This run uses the IHP SG13G2 PDK with a modified .lib file. The gates' delay, capacitance and power values were changed, so the results differ from those of the original IHP SG13G2. The other PDK files (.lef, .gds, wire RC) are unchanged.

--- config.mk ---
export PLATFORM = ihp-sg13g2
export DESIGN_NAME = btn_event_arbiter
export DESIGN_NICKNAME = d
export VERILOG_FILES = /design/src/rtl/btn_event_arbiter_pkg.sv /design/src/rtl/btn_evt_fifo.sv /design/src/rtl/btn_event_arbiter.sv
export SDC_FILE = /design/constraint.sdc
export NUM_CORES = 1
export LEC_CHECK = 0
export ABC_AREA = 1
export BUFFER_PORTS_ARGS = -buffer_cell sg13g2_buf_2
export CAP_MARGIN = 30
export CORE_ASPECT_RATIO = 1.75
export CORE_UTILIZATION = 60
export DETAILED_ROUTE_END_ITERATION = 10
export LIB_FILES = /design/modified/sg13g2_stdcell_typ_1p20V_25C.lib
export PLACE_DENSITY = 0.85
export SYNTH_ARGS = -nofsm -noshare
export SYNTH_HDL_FRONTEND = slang
export SYNTH_SLANG_ARGS = --single-unit
--- constraint.sdc ---
create_clock -name clk -period 5.69 [get_ports clk]
set_input_delay 1.138 -clock clk [delete_from_list [all_inputs] [get_ports clk]]
set_output_delay 1.138 -clock clk [all_outputs]
set_load 0.01 [all_outputs]
--- src/rtl/btn_event_arbiter_pkg.sv ---
`default_nettype none
// ============================================================================
// Module      : btn_event_arbiter_pkg
// Description : Shared coprocessor definitions for button events. Holds the
//               event type encodings, the packed {btn, type} event record and
//               the per-button edge/hold classification helper.
// Revision    : 1.0  initial release
// ============================================================================
package btn_event_arbiter_pkg;

  // Widest button index an event record can carry. Narrower designs
  // zero-extend into this field.
  localparam int EVT_BTN_W = 8;

  typedef enum logic [1:0] {
    EVT_NONE    = 2'b00,
    EVT_PRESS   = 2'b01,
    EVT_RELEASE = 2'b10,
    EVT_HOLD    = 2'b11
  } evt_type_e;

  typedef struct packed {
    logic [EVT_BTN_W-1:0] btn;
    evt_type_e            etype;
  } btn_evt_t;

  localparam int EVT_W = $bits(btn_evt_t);

  // Edges take priority over HOLD. A HOLD can never coincide with an edge
  // in practice: the hold count is zero on a rising edge and a hold needs
  // the level to be high, which excludes a falling edge.
  function automatic evt_type_e detect_event(
    input logic armed,
    input logic prev,
    input logic cur,
    input logic hold_hit
  );
    evt_type_e evt;
    evt = EVT_NONE;
    if (armed && cur && !prev) begin
      evt = EVT_PRESS;
    end else if (armed && !cur && prev) begin
      evt = EVT_RELEASE;
    end else if (hold_hit) begin
      evt = EVT_HOLD;
    end
    return evt;
  endfunction

endpackage
`default_nettype wire

--- src/rtl/btn_evt_fifo.sv ---
`default_nettype none
// ============================================================================
// Module      : btn_evt_fifo
// Description : Synchronous event FIFO with valid/ready on both sides. A push
//               is accepted while full if a pop happens in the same cycle.
//               Head data comes straight from registered storage.
// Ports       : clk, rst        - clock, synchronous active-high reset
//               in_valid/in_data/in_ready    - write side
//               out_valid/out_data/out_ready - read side (head of queue)
// Revision    : 1.0  initial release
// ============================================================================
module btn_evt_fifo
  import btn_event_arbiter_pkg::*;
#(
  parameter int DEPTH  = 4,
  parameter int DATA_W = EVT_W
) (
  input  logic              clk,
  input  logic              rst,
  input  logic              in_valid,
  input  logic [DATA_W-1:0] in_data,
  output logic              in_ready,
  output logic              out_valid,
  output logic [DATA_W-1:0] out_data,
  input  logic              out_ready
);

  localparam int AW = (DEPTH > 1) ? $clog2(DEPTH) : 1;
  localparam int CW = AW + 1;

  logic [DATA_W-1:0] r_mem [DEPTH];
  logic [AW-1:0]     r_wr_ptr;
  logic [AW-1:0]     r_rd_ptr;
  logic [CW-1:0]     r_count;

  logic w_push;
  logic w_pop;

  assign out_valid = (r_count != '0);
  assign w_pop     = out_valid && out_ready;
  // Ready does not depend on in_valid, so the producer may use it to decide
  // whether to push without forming a combinational loop.
  assign in_ready  = (r_count != CW'(DEPTH)) || w_pop;
  assign w_push    = in_valid && in_ready;
  assign out_data  = r_mem[r_rd_ptr];

  // Pointers wrap naturally because DEPTH is a power of two.
  always_ff @(posedge clk) begin
    if (rst) begin
      r_wr_ptr <= '0;
      r_rd_ptr <= '0;
      r_count  <= '0;
      for (int i = 0; i < DEPTH; i++) begin
        r_mem[i] <= '0;
      end
    end else begin
      if (w_push) begin
        r_mem[r_wr_ptr] <= in_data;
        r_wr_ptr        <= r_wr_ptr + AW'(1);
      end
      if (w_pop) begin
        r_rd_ptr <= r_rd_ptr + AW'(1);
      end
      case ({w_push, w_pop})
        2'b10:   r_count <= r_count + CW'(1);
        2'b01:   r_count <= r_count - CW'(1);
        default: r_count <= r_count;
      endcase
    end
  end

endmodule
`default_nettype wire

--- src/rtl/btn_event_arbiter.sv ---
`default_nettype none
// ============================================================================
// Module      : btn_event_arbiter
// Description : Turns debounced button levels into PRESS / RELEASE / HOLD
//               events, parks each in a per-button pending slot, and moves
//               one slot per cycle (round-robin) into an event FIFO.
// Ports       : clk, rst      - clock, synchronous active-high reset
//               btn_db        - debounced levels, 1 = pressed
//               evt_ready     - consumer accepts head event
//               clr_overflow  - one-cycle clear of evt_overflow
//               evt_valid     - queue non-empty
//               evt_btn       - button index of head event
//               evt_type      - head event type (01 PRESS, 10 RELEASE, 11 HOLD)
//               evt_overflow  - sticky: at least one event was overwritten
// Revision    : 1.0  initial release
// ============================================================================
module btn_event_arbiter
  import btn_event_arbiter_pkg::*;
#(
  parameter int NUM_BTN     = 4,
  parameter int FIFO_DEPTH  = 4,
  parameter int HOLD_CYCLES = 25000000
) (
  input  logic                       clk,
  input  logic                       rst,
  input  logic [NUM_BTN-1:0]         btn_db,
  input  logic                       evt_ready,
  input  logic                       clr_overflow,
  output logic                       evt_valid,
  output logic [$clog2(NUM_BTN)-1:0] evt_btn,
  output logic [1:0]                 evt_type,
  output logic                       evt_overflow
);

  // NUM_BTN must be at least 2 so that the button index has a non-zero width.
  localparam int BTN_W = $clog2(NUM_BTN);
  localparam int HCW   = $clog2(HOLD_CYCLES + 1);

  localparam logic [HCW-1:0] HOLD_LAST = HCW'(HOLD_CYCLES - 1);
  localparam logic [HCW-1:0] HOLD_SAT  = HCW'(HOLD_CYCLES);

  logic [NUM_BTN-1:0]      r_prev;
  logic                    r_armed;
  logic [BTN_W-1:0]        r_rr_ptr;
  logic                    r_overflow;

  logic [NUM_BTN-1:0][1:0] w_slot;
  logic [NUM_BTN-1:0][1:0] w_new_evt;
  logic [NUM_BTN-1:0]      w_grant_vec;
  logic [NUM_BTN-1:0]      w_drop;

  logic                    w_grant;
  logic [BTN_W-1:0]        w_grant_idx;
  logic                    w_fifo_ready;
  btn_evt_t                w_push_evt;
  logic [EVT_W-1:0]        w_fifo_dout;
  btn_evt_t                w_head_evt;

  // --------------------------------------------------------------------------
  // Edge reference. r_armed stays low through reset and for the first edge
  // after it, so a button already held when reset releases only loads r_prev
  // and never produces a PRESS.
  // --------------------------------------------------------------------------
  always_ff @(posedge clk) begin
    r_prev <= btn_db;
    if (rst) begin
      r_armed <= 1'b0;
    end else begin
      r_armed <= 1'b1;
    end
  end

  // --------------------------------------------------------------------------
  // Per-button hold counter, event detection and pending slot.
  // --------------------------------------------------------------------------
  for (genvar gi = 0; gi < NUM_BTN; gi++) begin : g_btn
    logic [HCW-1:0] r_hold_cnt;
    logic [1:0]     r_slot;
    logic           w_hold_hit;

    // The counter saturates one past HOLD_LAST, so the hit fires exactly once
    // per press: on the HOLD_CYCLES-th consecutive pressed sample.
    assign w_hold_hit      = btn_db[gi] && (r_hold_cnt == HOLD_LAST);
    assign w_new_evt[gi]   = detect_event(r_armed, r_prev[gi], btn_db[gi], w_hold_hit);
    assign w_slot[gi]      = r_slot;
    assign w_grant_vec[gi] = w_grant && (w_grant_idx == BTN_W'(gi));
    // A slot that is being granted this cycle is free to take the new event.
    assign w_drop[gi]      = (w_new_evt[gi] != EVT_NONE) && (r_slot != EVT_NONE) &&
                             !w_grant_vec[gi];

    always_ff @(posedge clk) begin
      if (rst) begin
        r_hold_cnt <= '0;
      end else if (!btn_db[gi]) begin
        r_hold_cnt <= '0;
      end else if (r_hold_cnt != HOLD_SAT) begin
        r_hold_cnt <= r_hold_cnt + HCW'(1);
      end
    end

    always_ff @(posedge clk) begin
      if (rst) begin
        r_slot <= EVT_NONE;
      end else if (w_new_evt[gi] != EVT_NONE) begin
        r_slot <= w_new_evt[gi];
      end else if (w_grant_vec[gi]) begin
        r_slot <= EVT_NONE;
      end
    end
  end

  // --------------------------------------------------------------------------
  // Round-robin grant: scan from r_rr_ptr upward, wrapping at NUM_BTN.
  // Nothing is granted unless the FIFO can take the event this cycle.
  // --------------------------------------------------------------------------
  always_comb begin
    int               idx;
    logic [BTN_W-1:0] idx_b;
    w_grant     = 1'b0;
    w_grant_idx = '0;
    idx         = 0;
    idx_b       = '0;
    for (int off = 0; off < NUM_BTN; off++) begin
      idx   = (int'(r_rr_ptr) + off) % NUM_BTN;
      idx_b = BTN_W'(idx);
      if (!w_grant && w_fifo_ready && (w_slot[idx_b] != EVT_NONE)) begin
        w_grant     = 1'b1;
        w_grant_idx = idx_b;
      end
    end
  end

  always_comb begin
    w_push_evt       = '0;
    w_push_evt.btn   = EVT_BTN_W'(w_grant_idx);
    w_push_evt.etype = evt_type_e'(w_slot[w_grant_idx]);
  end

  always_ff @(posedge clk) begin
    if (rst) begin
      r_rr_ptr <= '0;
    end else if (w_grant) begin
      if (w_grant_idx == BTN_W'(NUM_BTN - 1)) begin
        r_rr_ptr <= '0;
      end else begin
        r_rr_ptr <= w_grant_idx + BTN_W'(1);
      end
    end
  end

  // Setting beats clearing when both happen in the same cycle.
  always_ff @(posedge clk) begin
    if (rst) begin
      r_overflow <= 1'b0;
    end else if (|w_drop) begin
      r_overflow <= 1'b1;
    end else if (clr_overflow) begin
      r_overflow <= 1'b0;
    end
  end

  // --------------------------------------------------------------------------
  // Event queue
  // --------------------------------------------------------------------------
  btn_evt_fifo #(
    .DEPTH  (FIFO_DEPTH),
    .DATA_W (EVT_W)
  ) u_fifo (
    .clk       (clk),
    .rst       (rst),
    .in_valid  (w_grant),
    .in_data   (w_push_evt),
    .in_ready  (w_fifo_ready),
    .out_valid (evt_valid),
    .out_data  (w_fifo_dout),
    .out_ready (evt_ready)
  );

  assign w_head_evt   = w_fifo_dout;
  assign evt_btn      = w_head_evt.btn[BTN_W-1:0];
  assign evt_type     = w_head_evt.etype;
  assign evt_overflow = r_overflow;

  // Upper index bits of the event record are always zero here.
  if (BTN_W < EVT_BTN_W) begin : g_btn_hi
    logic w_unused_btn_hi;
    assign w_unused_btn_hi = |w_head_evt.btn[EVT_BTN_W-1:BTN_W];
  end

endmodule
`default_nettype wire

--- ihp-sg13g2_excerpts/config.mk ---
# From ihp-sg13g2/config.mk (excerpt)
# The design's config.mk overrides what is set with ?=.
export DONT_USE_CELLS += \
sg13g2_lgcp_1 \
sg13g2_sighold \
sg13g2_slgcp_1 \
sg13g2_dfrbp_2
export IO_PLACER_V ?= Metal2
export IO_PLACER_H ?= Metal3
export CORE_MARGIN ?= 17.5
export PLACE_DENSITY ?= 0.65
export MIN_ROUTING_LAYER    ?= Metal2
export MAX_ROUTING_LAYER    ?= Metal5
--- ihp-sg13g2_excerpts/tech.lef ---
# From ihp-sg13g2/lef/sg13g2_tech.lef (excerpt)
LAYER Metal1
  TYPE ROUTING ;
  DIRECTION HORIZONTAL ;
  PITCH 0.42 ;
  WIDTH 0.16 ;
END Metal1
LAYER Metal2
  TYPE ROUTING ;
  DIRECTION VERTICAL ;
  PITCH 0.48 ;
  WIDTH 0.20 ;
END Metal2
LAYER Metal3
  TYPE ROUTING ;
  DIRECTION HORIZONTAL ;
  PITCH 0.42 ;
  WIDTH 0.20 ;
END Metal3
LAYER Metal4
  TYPE ROUTING ;
  DIRECTION VERTICAL ;
  PITCH 0.48 ;
  WIDTH 0.20 ;
END Metal4
LAYER Metal5
  TYPE ROUTING ;
  DIRECTION HORIZONTAL ;
  PITCH 0.42 ;
  WIDTH 0.20 ;
END Metal5
# From ihp-sg13g2/lef/sg13g2_stdcell.lef (excerpt)
SITE CoreSite
  CLASS CORE ;
  SIZE 0.48 BY 3.78 ;
END CoreSite
--- ihp-sg13g2_excerpts/setRC.tcl ---
# From ihp-sg13g2/setRC.tcl (excerpt)
# kohm/um and pF/um, for estimates until the routed wires are extracted.
set_layer_rc -layer Metal2 -resistance 2.53519E-03 -capacitance 1.69121E-04
set_layer_rc -layer Metal3 -resistance 1.54329E-03 -capacitance 1.82832E-04
set_layer_rc -layer Metal4 -resistance 6.31424E-04 -capacitance 1.66454E-04
set_layer_rc -layer Metal5 -resistance 6.84051E-04 -capacitance 8.57431E-05
set_wire_rc -signal -resistance 2.07259E-03 -capacitance 1.73072E-04
set_wire_rc -clock -resistance 2.48603E-03 -capacitance 1.44812E-04
--- ihp-sg13g2_excerpts/modified/cells.lib ---
/* modified .lib: these are not the original PDK's values */
/* Excerpt of the modified library that the flow read. Cells: for some kinds of gate, the type with
   the most instances after synthesis of run 1. It also covers part of the worst setup path after
   layout of run 1. Delay tables are given for some arcs of that path, cut to the rows and columns
   near its slews and loads. Where several tables fit an arc's edges, the slowest sets its delay;
   tables that set no delay on this path are left out. Further tables are examples, with their first
   few index points only. Other cells, attributes and tables are omitted. */
/* /design/modified/sg13g2_stdcell_typ_1p20V_25C.lib (modified) */
library (sg13g2_stdcell_typ_1p20V_25C) {
  delay_model : table_lookup;
  capacitive_load_unit (1,pf);
  leakage_power_unit : "1pW";
  time_unit : "1ns";
  voltage_unit : "1V";
  nom_voltage : 1.2;
  power_lut_template (POWER_7x7ds1) {
    variable_1 : input_transition_time;
    variable_2 : total_output_net_capacitance;
  }
  lu_table_template (TIMING_DELAY_7x7ds1) {
    variable_1 : input_net_transition;
    variable_2 : total_output_net_capacitance;
  }
  power_lut_template (passive_POWER_7x1ds1) {
    variable_1 : input_transition_time;
  }
  cell (sg13g2_a21oi_1) {
    area : 9.072;
    cell_leakage_power : 58.3833;
    pin (Y) {
      direction : "output";
      function : "!((A1*A2)+B1)";
      max_capacitance : 0.3;
      timing () {
        related_pin : "A1";
        timing_sense : negative_unate;
        timing_type : combinational;
        cell_fall (TIMING_DELAY_7x7ds1) {
          index_1 ("0.174, 0.3294");
          index_2 ("0.001, 0.0234");
          values ( \
            "0.158965, 0.390222", \
            "0.205189, 0.497306" \
          );
        }
      }
    }
    pin (A1) {
      direction : "input";
      capacitance : 0.00364684;
    }
    pin (A2) {
      direction : "input";
      capacitance : 0.00368988;
    }
    pin (B1) {
      direction : "input";
      capacitance : 0.00348273;
    }
  }
  cell (sg13g2_and2_1) {
    area : 9.072;
    cell_leakage_power : 50.9157;
    pin (X) {
      direction : "output";
      function : "(A*B)";
      max_capacitance : 0.3;
    }
    pin (A) {
      direction : "input";
      capacitance : 0.00231373;
    }
    pin (B) {
      direction : "input";
      capacitance : 0.00230787;
    }
  }
  cell (sg13g2_and3_1) {
    area : 12.7008;
    pin (X) {
      direction : "output";
      function : "(A*B*C)";
      max_capacitance : 0.3;
      timing () {
        related_pin : "A";
        timing_sense : positive_unate;
        timing_type : combinational;
        cell_rise (TIMING_DELAY_7x7ds1) {
          index_1 ("0.3294, 0.6408");
          index_2 ("0.001, 0.0234");
          values ( \
            "0.201653, 0.292018", \
            "0.255422, 0.35423" \
          );
        }
      }
    }
    pin (A) {
      direction : "input";
      capacitance : 0.00230751;
    }
    pin (B) {
      direction : "input";
      capacitance : 0.00228811;
    }
    pin (C) {
      direction : "input";
      capacitance : 0.00229546;
    }
  }
  cell (sg13g2_buf_1) {
    area : 7.2576;
    cell_leakage_power : 48.5395;
    pin (X) {
      direction : "output";
      function : "A";
      max_capacitance : 0.3;
      timing () {
        related_pin : "A";
        timing_sense : positive_unate;
        timing_type : combinational;
        cell_rise (TIMING_DELAY_7x7ds1) {
          index_1 ("0.0186, 0.0966, 0.174");
          index_2 ("0.0234, 0.039");
          values ( \
            "0.179891, 0.24787", \
            "0.232796, 0.300885", \
            "0.266415, 0.334375" \
          );
        }
      }
    }
    pin (A) {
      direction : "input";
      capacitance : 0.00201442;
    }
  }
  cell (sg13g2_dfrbpq_1) {
    area : 48.9888;
    cell_leakage_power : 214.417;
    pin (Q) {
      direction : "output";
      function : "IQ";
      max_capacitance : 0.3;
      timing () {
        related_pin : "CLK";
        timing_sense : non_unate;
        timing_type : rising_edge;
        cell_rise (TIMING_DELAY_7x7ds1) {
          index_1 ("0.0186, 0.0966");
          index_2 ("0.001, 0.0234");
          values ( \
            "0.251662, 0.356705", \
            "0.312152, 0.41812" \
          );
        }
      }
    }
    pin (CLK) {
      direction : "input";
      capacitance : 0.00218805;
      internal_power () {
        rise_power (passive_POWER_7x1ds1) {
          index_1 ("0.0186, 0.0966, 0.174");
          values ( \
            "0.00618621, 0.00596988, 0.00598466" \
          );
        }
      }
    }
    pin (D) {
      direction : "input";
      capacitance : 0.0011215;
    }
    pin (RESET_B) {
      direction : "input";
      capacitance : 0.00401846;
    }
    ff (IQ,IQN) {
      clear : "RESET_B'";
      clocked_on : "CLK";
      next_state : "D";
    }
  }
  cell (sg13g2_inv_1) {
    area : 5.4432;
    cell_leakage_power : 28.9815;
    pin (Y) {
      direction : "output";
      function : "!(A)";
      max_capacitance : 0.3;
      timing () {
        related_pin : "A";
        timing_sense : negative_unate;
        timing_type : combinational;
        cell_fall (TIMING_DELAY_7x7ds1) {
          index_1 ("0.174, 0.3294");
          index_2 ("0.001, 0.0234, 0.039");
          values ( \
            "0.0781305, 0.235437, 0.304067", \
            "0.0991506, 0.314402, 0.402935" \
          );
        }
      }
    }
    pin (A) {
      direction : "input";
      capacitance : 0.00249468;
    }
  }
  cell (sg13g2_mux2_1) {
    area : 18.144;
    cell_leakage_power : 118.243;
    pin (X) {
      direction : "output";
      function : "(!S*A0)+(S*A1)";
      max_capacitance : 0.3;
      timing () {
        related_pin : "A0";
        timing_sense : positive_unate;
        timing_type : combinational;
        cell_rise (TIMING_DELAY_7x7ds1) {
          index_1 ("0.0186, 0.0966");
          index_2 ("0.001, 0.0234");
          values ( \
            "0.0979808, 0.185564", \
            "0.142025, 0.230021" \
          );
        }
      }
    }
    pin (A0) {
      direction : "input";
      capacitance : 0.00286397;
    }
    pin (A1) {
      direction : "input";
      capacitance : 0.00297115;
    }
    pin (S) {
      direction : "input";
      capacitance : 0.00520182;
    }
  }
  cell (sg13g2_nand2_1) {
    area : 7.2576;
    cell_leakage_power : 42.2477;
    pin (Y) {
      direction : "output";
      function : "!(A*B)";
      max_capacitance : 0.3;
      timing () {
        related_pin : "A";
        timing_sense : negative_unate;
        timing_type : combinational;
        cell_rise (TIMING_DELAY_7x7ds1) {
          index_1 ("0.174, 0.3294, 0.6408");
          index_2 ("0.001, 0.0234");
          values ( \
            "0.0861451, 0.25966", \
            "0.107062, 0.342939", \
            "0.130811, 0.463851" \
          );
        }
      }
      internal_power () {
        related_pin : "B";
        rise_power (POWER_7x7ds1) {
          index_1 ("0.0186, 0.0966");
          index_2 ("0.001, 0.0234, 0.039");
          values ( \
            "0.00128516, 0.00138236, 0.0013661", \
            "0.00118465, 0.00129268, 0.0012961" \
          );
        }
      }
    }
    pin (A) {
      direction : "input";
      capacitance : 0.0023376;
    }
    pin (B) {
      direction : "input";
      capacitance : 0.00241228;
    }
  }
  cell (sg13g2_nor2_1) {
    area : 7.2576;
    cell_leakage_power : 49.7541;
    pin (Y) {
      direction : "output";
      function : "!(A+B)";
      max_capacitance : 0.3;
      timing () {
        related_pin : "B";
        timing_sense : negative_unate;
        timing_type : combinational;
        cell_rise (TIMING_DELAY_7x7ds1) {
          index_1 ("0.0186, 0.0966");
          index_2 ("0.0234, 0.039");
          values ( \
            "0.308907, 0.474678", \
            "0.373866, 0.539821" \
          );
        }
      }
      internal_power () {
        related_pin : "B";
        rise_power (POWER_7x7ds1) {
          index_1 ("0.0186, 0.0966, 0.174");
          index_2 ("0.001, 0.0234");
          values ( \
            "0.00152439, 0.00180951", \
            "0.00146746, 0.00163666", \
            "0.00157262, 0.00162156" \
          );
        }
      }
    }
    pin (A) {
      direction : "input";
      capacitance : 0.00301027;
    }
    pin (B) {
      direction : "input";
      capacitance : 0.00288987;
    }
  }
  cell (sg13g2_o21ai_1) {
    area : 9.072;
    cell_leakage_power : 53.1888;
    pin (Y) {
      direction : "output";
      function : "!((A1+A2)*B1)";
      max_capacitance : 0.3;
      timing () {
        related_pin : "B1";
        timing_sense : negative_unate;
        timing_type : combinational;
        when : "(!A1 * A2)";
        cell_rise (TIMING_DELAY_7x7ds1) {
          index_1 ("0.174, 0.3294");
          index_2 ("0.001, 0.0234");
          values ( \
            "0.124399, 0.365065", \
            "0.159712, 0.480736" \
          );
        }
      }
    }
    pin (A1) {
      direction : "input";
      capacitance : 0.003911;
    }
    pin (A2) {
      direction : "input";
      capacitance : 0.0038751;
    }
    pin (B1) {
      direction : "input";
      capacitance : 0.00372317;
    }
  }
  cell (sg13g2_or2_1) {
    area : 9.072;
    cell_leakage_power : 41.3622;
    pin (X) {
      direction : "output";
      function : "(A+B)";
      max_capacitance : 0.3;
      timing () {
        related_pin : "A";
        timing_sense : positive_unate;
        timing_type : combinational;
        cell_rise (TIMING_DELAY_7x7ds1) {
          index_1 ("0.0186, 0.0966, 0.174");
          index_2 ("0.001, 0.0234");
          values ( \
            "0.071022, 0.15415", \
            "0.117848, 0.201635", \
            "0.148046, 0.232929" \
          );
        }
      }
    }
    pin (A) {
      direction : "input";
      capacitance : 0.00222187;
    }
    pin (B) {
      direction : "input";
      capacitance : 0.00206741;
    }
  }
  cell (sg13g2_tiehi) {
    area : 7.2576;
    cell_leakage_power : 37.1623;
    pin (L_HI) {
      direction : "output";
      function : "1";
    }
  }
  cell (sg13g2_xor2_1) {
    area : 14.5152;
    cell_leakage_power : 101.649;
    pin (X) {
      direction : "output";
      function : "(A^B)";
      max_capacitance : 0.3;
      timing () {
        related_pin : "A";
        timing_sense : non_unate;
        timing_type : combinational;
        cell_rise (TIMING_DELAY_7x7ds1) {
          index_1 ("0.0186, 0.0966, 0.174");
          index_2 ("0.001, 0.0234");
          values ( \
            "0.0957237, 0.310787", \
            "0.142364, 0.36474", \
            "0.170905, 0.410157" \
          );
        }
      }
    }
    pin (A) {
      direction : "input";
      capacitance : 0.00563036;
    }
    pin (B) {
      direction : "input";
      capacitance : 0.0050329;
    }
  }
}
(results with the modified .lib)
# Yosys cells after proc, flatten, opt, wreduce, memory -nomap -nowiden
# Memory sizes are Yosys's and may differ from the RTL's. A register that Yosys moved wholly into a read port is not among the register bits.
# Cells that the tools add are included.
[totals] inputBits=8 n_memories=1 ff_bits=123 wordCells=187 output_inout_bits=6 ram_bits=16
[op_classes] n_reduce_logical=83 bitwise_logic=4 magnitude_cmp=5 addsub=12 eq_ne=14 muxes=53
[mem_list] memory="u_fifo.r_mem" depth=4 word_bits=4 read_ports=1 rd_ports_with_merged_regs=1 write_ports=4 line="btn_evt_fifo.sv:31" text="logic [DATA_W-1:0] r_mem [DEPTH];"
[op_table] cell="adder 25 x 1 -> 25 bit, second input constant" count=4
[op_table] cell="equality test 25 bit, second input constant" count=4
[op_table] cell="inequality test 25 bit, second input constant" count=4
[op_table] cell="2-to-1 mux 2 bit" count=33
[op_table] cell="logical AND 1 bit" count=41
[op_table] cell="nonzero test 2 bit" count=18
[op_table] cell="binary-select mux 2 bit (select 2 bit)" count=5
[op_table] cell="zero test 1 bit" count=15
[op_table] cell="< comparator 2 x 3 -> 1 bit, second input constant" count=5
[op_table] cell="2-to-1 mux 1 bit" count=13
[op_table] cell="adder 2 x 1 -> 2 bit, second input constant" count=4
[op_table] cell="OR reduction 2 bit" count=4
[op_table] cell="OR reduction 4 bit" count=2
[op_table] cell="equality test 2 bit, second input constant" count=3
[op_table] cell="case mux 3 bit (2 select lines)" count=1
[op_table] cell="adder 2 bit, second input constant" count=2
[op_table] cell="equality test 2 x 1 -> 1 bit, second input constant" count=2
[op_table] cell="2-to-1 mux 4 bit" count=1
[op_table] cell="NOT 1 bit" count=4
[op_table] cell="adder 3 x 1 -> 3 bit, second input constant" count=1
[op_table] cell="inequality test 3 bit, second input constant" count=1
[op_table] cell="nonzero test 3 bit" count=1
[op_table] cell="subtractor 3 x 1 -> 3 bit, second input constant" count=1
[op_table] cell="zero test 2 bit" count=1
[op_table] cell="logical OR 1 bit" count=1

# Longest topological paths before layout
# Gate-level depths: netlist of run 1.
[depth] word_depth=23 ltp_mapped=17 depth_no_buf=16

# By module
# From an unflattened synthesis of run 1, not the netlist that was laid out.
[unflattened] cells_unflattened=980 hier_area_um2=14865.0
[by_module_without_submodules] module="btn_event_arbiter" cells_per_inst=687 area_each_um2=10519.9 instances=1 seq_area_each_um2=5682.7
[by_module_without_submodules] module="btn_evt_fifo" cells_per_inst=293 area_each_um2=4345.1 instances=1 seq_area_each_um2=2400.5

# Worst setup path after synthesis of run 1
# OpenSTA, ideal clock, no wires.
[synth_path] kind="input port to flip-flop" from="input port evt_ready" to="register r_overflow (netlist: evt_overflow)" t_required_ns=5.500 arrival_ns=3.081 slack_ns=2.420 setup_ns=0.190 n_path_buf=1 cell_stages=14 cell_sequence="nor3_1 a21oi_1 o21ai_1 and3_1 nand2b_1 nand2_1 nand2_1 buf_1 inv_1 nand2_1 nand2_1 and2_1 nand3_1 and2_1"
[synth_via] elab_chain_cells=22 word_cells_on_any_way=39 cone_classes="eq/ne (3); mux (9); reduce/logical (27)"
[synth_lines] element="start, declared" line="btn_event_arbiter.sv:27" text="input logic evt_ready,"
[synth_lines] element="logical AND 1 bit (*)" line="btn_evt_fifo.sv:40" text="assign w_pop = out_valid && out_ready;"
[synth_lines] element="logical OR 1 bit (*)" line="btn_evt_fifo.sv:43" text="assign in_ready = (r_count != CW'(DEPTH)) || w_pop;"
[synth_lines] element="logical AND 1 bit" line="btn_event_arbiter.sv:126" text="if (!w_grant && w_fifo_ready && (w_slot[idx_b] != EVT_NONE)) begin"
[synth_lines] element="2-to-1 mux 1 bit" line="btn_event_arbiter.sv:126"
[synth_lines] element="zero test 1 bit" line="btn_event_arbiter.sv:126"
[synth_lines] element="logical AND 1 bit (2 in series)" line="btn_event_arbiter.sv:126"
[synth_lines] element="2-to-1 mux 1 bit" line="btn_event_arbiter.sv:126"
[synth_lines] element="zero test 1 bit" line="btn_event_arbiter.sv:126"
[synth_lines] element="[... 4 more ...]"
[synth_lines] element="logical AND 1 bit (2 in series)" line="btn_event_arbiter.sv:126"
[synth_lines] element="2-to-1 mux 2 bit" line="btn_event_arbiter.sv:126"
[synth_lines] element="equality test 2 x 1 -> 1 bit, or another cell as far along" line="btn_event_arbiter.sv:86" text="assign w_grant_vec[gi] = w_grant && (w_grant_idx == BTN_W'(gi));"
[synth_lines] element="logical AND 1 bit" line="btn_event_arbiter.sv:86"
[synth_lines] element="zero test 1 bit" line="btn_event_arbiter.sv:89" text="!w_grant_vec[gi];"
[synth_lines] element="logical AND 1 bit" line="btn_event_arbiter.sv:88" text="assign w_drop[gi] = (w_new_evt[gi] != EVT_NONE) && (r_slot != EVT_NONE) &&"
[synth_lines] element="OR reduction 4 bit (*)" line="btn_event_arbiter.sv:155" text="end else if (|w_drop) begin"
[synth_lines] element="2-to-1 mux 1 bit or nonzero test 2 bit (tied branches)"
[synth_lines] element="end signal, assigned" line="btn_event_arbiter.sv:154" text="r_overflow <= 1'b0;"
[synth_lines] element="end signal, assigned" line="btn_event_arbiter.sv:156" text="r_overflow <= 1'b1;"
[synth_lines] element="end signal, assigned" line="btn_event_arbiter.sv:158" text="r_overflow <= 1'b0;"
[synth_lines] element="end, declared" line="btn_event_arbiter.sv:45" text="logic r_overflow;"
# Mark *: on every way between the ends. The rest lies on a longest branch, timed or not.
# A chain may end at the register's enable or synchronous reset.

# Use of the excerpt's cells after synthesis of run 1
[synth_cell_usage] cell_type="dfrbpq_1" count=141 total_area_um2=6907.4
[synth_cell_usage] cell_type="nor2_1" count=128 total_area_um2=929.0
[synth_cell_usage] cell_type="nand2_1" count=123 total_area_um2=892.7
[synth_cell_usage] cell_type="inv_1" count=107 total_area_um2=582.4
[synth_cell_usage] cell_type="and2_1" count=36 total_area_um2=326.6
[synth_cell_usage] cell_type="a21oi_1" count=34 total_area_um2=308.4
[synth_cell_usage] cell_type="and3_1" count=23 total_area_um2=292.1
[synth_cell_usage] cell_type="o21ai_1" count=15 total_area_um2=136.1
[synth_cell_usage] cell_type="buf_1" count=15 total_area_um2=108.9
[synth_cell_usage] cell_type="mux2_1" count=1 total_area_um2=18.1
[synth_cell_usage] cell_type="xor2_1" count=1 total_area_um2=14.5
[synth_cell_usage] cell_type="or2_1" count=1 total_area_um2=9.1
[synth_cell_usage] cell_type="tiehi" count=1 total_area_um2=7.3
[synth_cell_usage] cell_type="types not in the excerpt (16)" count=224 total_area_um2=2200.6
[synth_cell_usage] cell_type="total" count=850 total_area_um2=12733.2

# Worst setup path after layout of run 1, arc by arc
# Extracted parasitics: loads include the wires, and delays are computed at the effective capacitance, not at the whole load.
[layout_launch] kind="flip-flop to flip-flop" launch_clock_arrival_ns=0.5832
[layout_path_arcs] cell_type="dfrbpq_1" pins="CLK -> Q" edges="rise -> rise" input_wire_delay_ns=0.0000 in_slew_ns=0.0393 output_load_pF=0.0178 cell_delay_ns=0.3464 t_out_ns=0.9296
[layout_path_arcs] cell_type="buf_1" pins="A -> X" edges="rise -> rise" input_wire_delay_ns=0.0003 in_slew_ns=0.1288 output_load_pF=0.0260 cell_delay_ns=0.2580 t_out_ns=1.1879
[layout_path_arcs] cell_type="inv_1" pins="A -> Y" edges="rise -> fall" input_wire_delay_ns=0.0003 in_slew_ns=0.1754 output_load_pF=0.0100 cell_delay_ns=0.1413 t_out_ns=1.3295
[layout_path_arcs] cell_type="o21ai_1" pins="A1 -> Y" edges="fall -> rise" input_wire_delay_ns=0.0001 in_slew_ns=0.1007 output_load_pF=0.0093 cell_delay_ns=0.3106 t_out_ns=1.6402
[layout_path_arcs] cell_type="a21oi_1" pins="A1 -> Y" edges="rise -> fall" input_wire_delay_ns=0.0001 in_slew_ns=0.2955 output_load_pF=0.0090 cell_delay_ns=0.2943 t_out_ns=1.9346
[layout_path_arcs] cell_type="o21ai_1" pins="B1 -> Y" edges="fall -> rise" input_wire_delay_ns=0.0001 in_slew_ns=0.2073 output_load_pF=0.0186 cell_delay_ns=0.3343 t_out_ns=2.2690
[layout_path_arcs] cell_type="and3_1" pins="A -> X" edges="rise -> rise" input_wire_delay_ns=0.0003 in_slew_ns=0.4380 output_load_pF=0.0133 cell_delay_ns=0.2714 t_out_ns=2.5406
[layout_path_arcs] cell_type="nand2_2" pins="A -> Y" edges="rise -> fall" input_wire_delay_ns=0.0002 in_slew_ns=0.0885 output_load_pF=0.0312 cell_delay_ns=0.1986 t_out_ns=2.7394
[layout_path_arcs] cell_type="nand2_1" pins="A -> Y" edges="fall -> rise" input_wire_delay_ns=0.0003 in_slew_ns=0.1807 output_load_pF=0.0172 cell_delay_ns=0.2139 t_out_ns=2.9536
[layout_path_arcs] cell_type="nor2_1" pins="B -> Y" edges="rise -> fall" input_wire_delay_ns=0.0002 in_slew_ns=0.1760 output_load_pF=0.0042 cell_delay_ns=0.1270 t_out_ns=3.0809
[layout_path_arcs] cell_type="nor2_1" pins="B -> Y" edges="fall -> rise" input_wire_delay_ns=0.0000 in_slew_ns=0.0873 output_load_pF=0.0365 cell_delay_ns=0.5049 t_out_ns=3.5858
[layout_path_arcs] cell_type="nand2_1" pins="A -> Y" edges="rise -> fall" input_wire_delay_ns=0.0005 in_slew_ns=0.5778 output_load_pF=0.0044 cell_delay_ns=0.2164 t_out_ns=3.8026
[layout_path_arcs] cell_type="o21ai_1" pins="B1 -> Y" edges="fall -> rise" input_wire_delay_ns=0.0000 in_slew_ns=0.1822 output_load_pF=0.0045 cell_delay_ns=0.1645 t_out_ns=3.9671
[layout_path_end] arrival_ns=3.9672 t_required_ns=5.9921 slack_ns=2.0249

(results with the modified .lib)
==> impl_metrics.csv, run 1 <==
group,metric,value,unit
die,placeableCoreArea,0.0207,mm²
placed_design,detailed_place.area,0.0138,mm²
sta,hold_viol_final,0,
clocking,clock_latency_on_the_worst_skew_pair,0.58,ns
logic_synthesis,yosysWarningCount,1,
sta,fin_crit,3.67,ns
placed_design,dp_slack,1.71,ns
run,drv.max_cap_violation_count,0,
critical_path,timing.critical_path.fanout_max,7,
global_routing,global_route.overflow_total,0,
logic_synthesis,main_combinational_cell_family_by_area_after_synthesis,"simple AND/OR/NAND/NOR gates",
logic_synthesis,synth_simple_gate_area_share,35.8,%
die,die_area,0.0330,mm²
sta,final-setup-viol-count,0,
die,placementRows,50,
logic_synthesis,syn-mean-instance-area,15.0,µm²
detailed_routing,route.vias.total,5872,
power_and_ir_drop,netSwitchingPower,582,µW
clocking,cts-hold-fix-buffers,0,
detailed_routing,route.detailed.drc,0,
sta,rsz0062_at_grt,"false",
power_and_ir_drop,pwr_density_cell,135,mW/mm²
clocking,h-tree-depth,5,
placed_design,number_of_cells_after_detailed_placement,1002,
logic_synthesis,yosysSeqAreaShare,54.2,%
placed_design,port-buffer-count,13,
clocking,numCtsBuffers,49,
finish,finalInstanceArea,0.0155,mm²
placed_design,hpwl,13.9,mm
logic_synthesis,xor_xnor_share_of_the_synthesized_area,0.114,%
die,start_util,61.6,%
placed_design,gp_congestion,0.456,
hold_path,timing.hold.worst.class,"flop to flop",
critical_path,path_class,"flop to flop",
finish,n_fill_cell,945,
detailed_routing,viasPerCell,5.52,
clocking,tritoncts,"done",
die,die_x,145,µm
global_routing,pin_count_of_the_biggest_net_entering_global_routing,17,
logic_synthesis,post_synth_instance_area,0.0127,mm²
global_routing,vias_in_the_first_global_route,5646,
critical_path,worstSetupEndpointType,"flop",
power_and_ir_drop,worst_ir_drop_on_vdd,3590,µV
global_routing,grt_pass1_wl,32.8,mm
sta,clock.fmax,273,MHz
logic_synthesis,yosys-mux-area-fraction,0.142,%
sta,final.setup.worst_slack,2.02,ns
sta,tns,0,ns
logic_synthesis,synth_compound_gate_area_share,4.00,%
logic_synthesis,synth_cell_types,29,
logic_synthesis,synth-seq-cells,141,
die,tapcell.inserted,0,
power_and_ir_drop,p_clk_share,44.6,%
sta,fin_crit_sh,64.4,%
clocking,cts_buffer_depth,3,
power_and_ir_drop,power.leakage,228,nW
sta,max_slew_margin,77.0,%
power_and_ir_drop,post-layout-total-power,2.08,mW
finish,nNetsFinal,1061,
clocking,clock-root-buffer,"sg13g2_buf_8",
detailed_routing,wl,19.4,mm
critical_path,timing.critical_path.required,5.99,ns
power_and_ir_drop,p_int,1.50,mW
detailed_routing,drt_iter0_markers,340,
critical_path,crit_arrival,3.97,ns
clocking,cts_sinks,141,
finish,post_synthesis_to_final_layout_area_growth,21.4,%
finish,antennaDiodeCount,0,
detailed_routing,drtAntennaViolNets,0,
finish,fin_cells,1064,
sta,final.hold.worst_slack,0.507,ns
power_and_ir_drop,power_switching_share,27.9,%
finish,finish.utilization,74.8,%
die,die_h,228,µm
global_routing,initial_antenna_violation_count,0,
detailed_routing,drtPass1Iterations,5,
run_status,status,"finished with violations",
clocking,cts_setup_buffers,0,
clocking,post_cts_resized,0,
critical_path,worst_setup_path_start_kind,"flop",
clocking,clkSlewWorstSetupHoldPaths,0.04,ns
logic_synthesis,synth_cells,850,
finish,most-common-layout-cells,"sg13g2_dfrbpq_1 (141), sg13g2_tiehi (141), sg13g2_nor2_1 (128)",
power_and_ir_drop,share_comb_of_total_power,15.9,%
sta,skew,0.00559,ns
die,io_pins,14,
global_routing,grtUsageTotal,8.32,%
sta,drv_slew,0,
sta,timing_worst_slew_pin_value,0.578,ns
finish,drive_above_1_share,8.65,%
power_and_ir_drop,reg_power_share,39.5,%
detailed_routing,wire_per_inst,18.2,µm
run_status,violated_checks,"max-fanout violations",
sta,drv_fanout,1,
-- worst max-delay path: stages (launching register included) --
cell	delay, ns
sg13g2_dfrbpq_1	0.35
sg13g2_buf_1	0.26
sg13g2_inv_1	0.14
sg13g2_o21ai_1	0.31
sg13g2_a21oi_1	0.29
sg13g2_o21ai_1	0.33
sg13g2_and3_1	0.27
sg13g2_nand2_2	0.20
sg13g2_nand2_1	0.21
sg13g2_nor2_1	0.13
sg13g2_nor2_1	0.50
sg13g2_nand2_1	0.22
sg13g2_o21ai_1	0.16
-- final timing paths --
| check | start | to | slack (ns) | cells after the start |
|---|---|---|---|---|
| worst max-delay path | r_rr_ptr[0]$_SDFFE_PP0P_ | u_fifo.r_mem[3][2]$_DFFE_PP_ | 2.02 | 12 |
| worst min register to register | u_fifo.r_mem[0][1]$_SDFFCE_PN0P_ | u_fifo.r_mem[0][1]$_SDFFCE_PN0P_ | 0.51 | 2 |
| worst min-delay path | u_fifo.r_mem[0][1]$_SDFFCE_PN0P_ | u_fifo.r_mem[0][1]$_SDFFCE_PN0P_ | 0.51 | 2 |
| worst max register to register | r_rr_ptr[0]$_SDFFE_PP0P_ | u_fifo.r_mem[3][2]$_DFFE_PP_ | 2.02 | 12 |
-- layout make-up --
class | count | area (µm²) | share of cell area [%]
Sequential cell | 141 | 6910 | 44.7
Multi-Input combinational cell | 584 | 5090 | 32.9
Clock buffer | 62 | 1620 | 10.5
Tie cell | 141 | 1020 | 6.62
Inverter | 107 | 582 | 3.77
Timing Repair Buffer | 29 | 234 | 1.51
-- power groups by stage --
stage	combinational, mW	clock [mW]	sequential, mW
after global routing	0.381	0.986	0.827
final	0.332	0.930	0.822
after detailed placement	0.322	0	0.831
after global placement	0.312	0	0.829
after CTS	0.326	0.940	0.822
after floorplan	0.243	0	0.817
-- synthesized netlist by cell type --
master	number	share of area (%)
sg13g2_dfrbpq_1	141	54
sg13g2_xor2_1	1	0.11
sg13g2_buf_1	15	0.85
sg13g2_nor3_2	3	0.38
sg13g2_nand3b_1	2	0.20
sg13g2_inv_1	107	4.6
sg13g2_nand2_2	4	0.34
sg13g2_buf_2	1	0.071
sg13g2_and3_2	1	0.10
sg13g2_nor2b_1	14	1.0
sg13g2_nor2_1	128	7.3
sg13g2_or2_1	1	0.071
sg13g2_tiehi	1	0.057
sg13g2_nor3_1	100	7.1
sg13g2_and2_1	36	2.6
sg13g2_and3_1	23	2.3
sg13g2_nand2_1	123	7.0
sg13g2_nand3_1	29	2.1
sg13g2_and4_1	2	0.23
sg13g2_a22oi_1	6	0.51
sg13g2_a21oi_1	34	2.4
sg13g2_nand4_1	22	1.9
sg13g2_buf_8	1	0.19
sg13g2_o21ai_1	15	1.1
sg13g2_nand2b_1	16	1.1
sg13g2_nor2b_2	6	0.60
sg13g2_mux2_1	1	0.14
sg13g2_nor4_1	14	1.2
sg13g2_nor2_2	3	0.26
-- state kept, by name, indices dropped and copies added, names as in the netlist, named ones only --
name              count
r_prev                4
u_fifo.r_count        3
evt_overflow          1
u_fifo.r_mem         16
r_rr_ptr              2
g_btn.r_slot          8
u_fifo.r_wr_ptr       2
r_armed               1
g_btn.r_hold_cnt    100
u_fifo.r_rd_ptr       2
-- kinds of logic (layout without fill, tap and decap cells) --
| kind of cell | after synthesis | count (layout) |
|---|---|---|
| AND/OR/NAND/NOR | 527 | 527 |
| flip-flops | 141 | 141 |
| buffers and inverters | 124 | 198 |
| AO/OA/AOI/OAI | 55 | 55 |
| other | 1 | 141 |
| XOR/XNOR | 1 | 1 |
| multiplexers | 1 | 1 |
-- per-layer routing --
layer / track usage, % / vias to the layer above / share of wire, % / wire (µm)
Metal1: - / 3178 / - / -
Metal2: 25.1 / 2522 / 61 / 11900
Metal3: 10.1 / 170 / 34 / 6560
Metal4: 0.0561 / 2 / 4.6 / 896
Metal5: 0 / - / 0.026 / 5
(Power assumes the default switching activity.)
==> run 2, diff against run 1 <==
--- a/config.mk
+++ b/config.mk
@@ -9,10 +9,10 @@
 export BUFFER_PORTS_ARGS = -buffer_cell sg13g2_buf_2
 export CAP_MARGIN = 30
 export CORE_ASPECT_RATIO = 1.75
-export CORE_UTILIZATION = 60
+export CORE_UTILIZATION = 56
 export DETAILED_ROUTE_END_ITERATION = 10
 export LIB_FILES = /design/modified/sg13g2_stdcell_typ_1p20V_25C.lib
-export PLACE_DENSITY = 0.85
+export PLACE_DENSITY = 0.84
 export SYNTH_ARGS = -nofsm -noshare
 export SYNTH_HDL_FRONTEND = slang
 export SYNTH_SLANG_ARGS = --single-unit
==> constraint.sdc (replaced) <==
create_clock -name clk -period 3 [get_ports clk]
set_input_delay 0.6 -clock clk [delete_from_list [all_inputs] [get_ports clk]]
set_output_delay 0.6 -clock clk [all_outputs]
set_load 0.01 [all_outputs]
(results with the modified .lib)
==> impl_metrics.csv, run 2 (synthesis results as in run 1) <==
group,metric,value,unit
critical_path,timing.critical_path.fanout_max,6,
finish,reg.largest.list,"g_btn.r_hold_cnt: 100 flops, u_fifo.r_mem: 16 flops, g_btn.r_slot: 8 flops",
placed_design,hpwl,15.0,mm
finish,fin_cells,1205,
finish,nNetsFinal,1202,
global_routing,grt_pass1_wl,34.6,mm
sta,final-setup-viol-count,45,
finish,finish.utilization,76.9,%
detailed_routing,drtPass1Iterations,4,
die,placeableCoreArea,0.0223,mm²
power_and_ir_drop,power_switching_share,31.1,%
placed_design,port-buffer-count,13,
finish,drive_above_1_share,19.6,%
detailed_routing,wire_per_inst,20.8,µm
sta,tns,-6.26,ns
global_routing,global_route.overflow_total,0,
clocking,clock-root-buffer,"sg13g2_buf_8",
sta,hold_viol_final,0,
detailed_routing,drtAntennaViolNets,0,
clocking,tritoncts,"done",
sta,fin_crit,3.26,ns
sta,final.setup.worst_slack,-0.256,ns
detailed_routing,wl,25.1,mm
finish,max_flop_register,"g_btn.r_hold_cnt",
global_routing,grtUsageTotal,8.39,%
clocking,h-tree-depth,5,
die,start_util,57.2,%
critical_path,worstSetupEndpointType,"flop",
die,die_h,234,µm
power_and_ir_drop,pwr_density_cell,259,mW/mm²
power_and_ir_drop,post-layout-total-power,4.43,mW
detailed_routing,drt_iter0_markers,494,
power_and_ir_drop,p_clk_share,40.3,%
finish,post_synthesis_to_final_layout_area_growth,34.5,%
finish,most-common-layout-cells,"sg13g2_tiehi (141), sg13g2_buf_1 (137), sg13g2_dfrbpq_1 (129)",
finish,multi_input_comb_area,0.00552,mm²
global_routing,initial_antenna_violation_count,0,
run_status,status,"finished with violations",
sta,drv_fanout,1,
finish,most_common_cell_after_layout_fill_and_taps_aside,"sg13g2_tiehi",
clocking,clock_latency_on_the_worst_skew_pair,0.59,ns
sta,clock.fmax,307,MHz
hold_path,timing.hold.worst.class,"primary input to flop",
sta,timing_worst_slew_pin_value,0.558,ns
detailed_routing,route.detailed.drc,0,
sta,fin_crit_sh,109,%
die,die_area,0.0349,mm²
power_and_ir_drop,netSwitchingPower,1.38,mW
power_and_ir_drop,share_comb_of_total_power,24.4,%
die,placementRows,52,
critical_path,crit_arrival,3.63,ns
sta,drv_slew,0,
power_and_ir_drop,power.leakage,254,nW
detailed_routing,route.vias.total,6820,
finish,footprint_of_the_flip_flops_and_latches,0.00693,mm²
detailed_routing,viasPerCell,5.66,
power_and_ir_drop,worst_ir_drop_on_vdd,5480,µV
placed_design,gp_congestion,0.447,
critical_path,worst_setup_path_start_kind,"flop",
power_and_ir_drop,reg_power_share,35.3,%
placed_design,number_of_cells_after_detailed_placement,1058,
die,die_x,149,µm
clocking,numCtsBuffers,49,
finish,n_fill_cell,831,
die,io_pins,14,
critical_path,timing.critical_path.required,3.37,ns
clocking,clkSlewWorstSetupHoldPaths,0.04,ns
sta,rsz0062_at_grt,"true",
run_status,violated_checks,"max-fanout violations, negative setup slack",
global_routing,pin_count_of_the_biggest_net_entering_global_routing,17,
die,tapcell.inserted,0,
finish,flip_flop_count_of_the_largest_register_all_copies_and_words_added,100,
sta,skew,0.0110,ns
clocking,cts_buffer_depth,3,
run,drv.max_cap_violation_count,0,
clocking,cts_sinks,141,
global_routing,vias_in_the_first_global_route,5902,
sta,final.hold.worst_slack,0.187,ns
critical_path,path_class,"flop to flop",
power_and_ir_drop,p_int,3.05,mW
finish,antennaDiodeCount,0,
sta,max_slew_margin,77.8,%
run 2: layer usage:
metal / up-vias / wire (µm) / GRT usage, %
Metal1: 3473 / - / -
Metal2: 3011 / 15100 / 24.8
Metal3: 332 / 8010 / 10.2
Metal4: 4 / 1950 / 0.0644
Metal5: - / 4 / 0
run 2: power groups by stage:
stage | logic [mW] | clock network (mW) | registers [mW]
2_1_floorplan | 0.461 | 0 | 1.55
3_3_place_gp | 0.655 | 0 | 1.57
3_5_place_dp | 0.672 | 0 | 1.57
4_1_cts | 0.707 | 1.78 | 1.55
5_1_grt | 1.19 | 1.88 | 1.57
6_report | 1.08 | 1.78 | 1.56
run 2: path summary, 6_finish.rpt:
path / startpoint / end / slack, ns / depth (start not counted)
min reg2reg: g_btn[0].r_hold_cnt[0]$_SDFFE_PP0P_ / g_btn[0].r_hold_cnt[0]$_SDFFE_PP0P_ / 0.49 / 1
min: btn_db[3] / r_prev[3]$_DFF_P_ / 0.19 / 1
max reg2reg: g_btn[2].r_slot[0]$_SDFFE_PP0P_ / u_fifo.r_mem[1][0]$_SDFFCE_PN0P_ / -0.26 / 17
max: g_btn[2].r_slot[0]$_SDFFE_PP0P_ / u_fifo.r_mem[1][0]$_SDFFCE_PN0P_ / -0.26 / 17
run 2: worst max-delay path, cell delays in order, from the launching register on:
cell             delay, ns
sg13g2_dfrbpq_1       0.31
sg13g2_nor2_2         0.15
sg13g2_nand2_1        0.18
sg13g2_o21ai_1        0.20
sg13g2_a21oi_1        0.27
sg13g2_o21ai_1        0.21
sg13g2_buf_1          0.21
sg13g2_buf_2          0.15
sg13g2_and2_1         0.12
sg13g2_nand2_2        0.08
sg13g2_nand3_1        0.11
sg13g2_nand2_2        0.21
sg13g2_nor2_1         0.23
sg13g2_nand2_1        0.19
sg13g2_and2_1         0.13
sg13g2_nand2_2        0.09
sg13g2_nand2_1        0.10
sg13g2_nand2_1        0.10
run 2: layout make-up:
| type | count | share of cell area (%) |
|---|---|---|
| flip-flops and latches | 141 | 40.5 |
| multi-input cells | 584 | 32.2 |
| clock buffers | 62 | 9.47 |
| repair buffers | 170 | 8.10 |
| tie cells | 141 | 5.98 |
| inverters | 107 | 3.75 |
run 2: timing repair:
item	in CTS	in global routing
endpoints found under the setup margin	22	65
pin swaps	5	63
hold buffers	0	0
setup buffers	19	74
endpoints found under the hold margin	0	0
gates resized for setup	7	143
run 2: stage by stage:
stage	setup WS, ns	instance area [µm²]
after detailed placement	-0.167	14300
after global routing	-0.556	17100
after CTS	-0.0133	16000
after global placement	-0.0982	14300
final	-0.256	17100
after floorplan	0.0475	13700
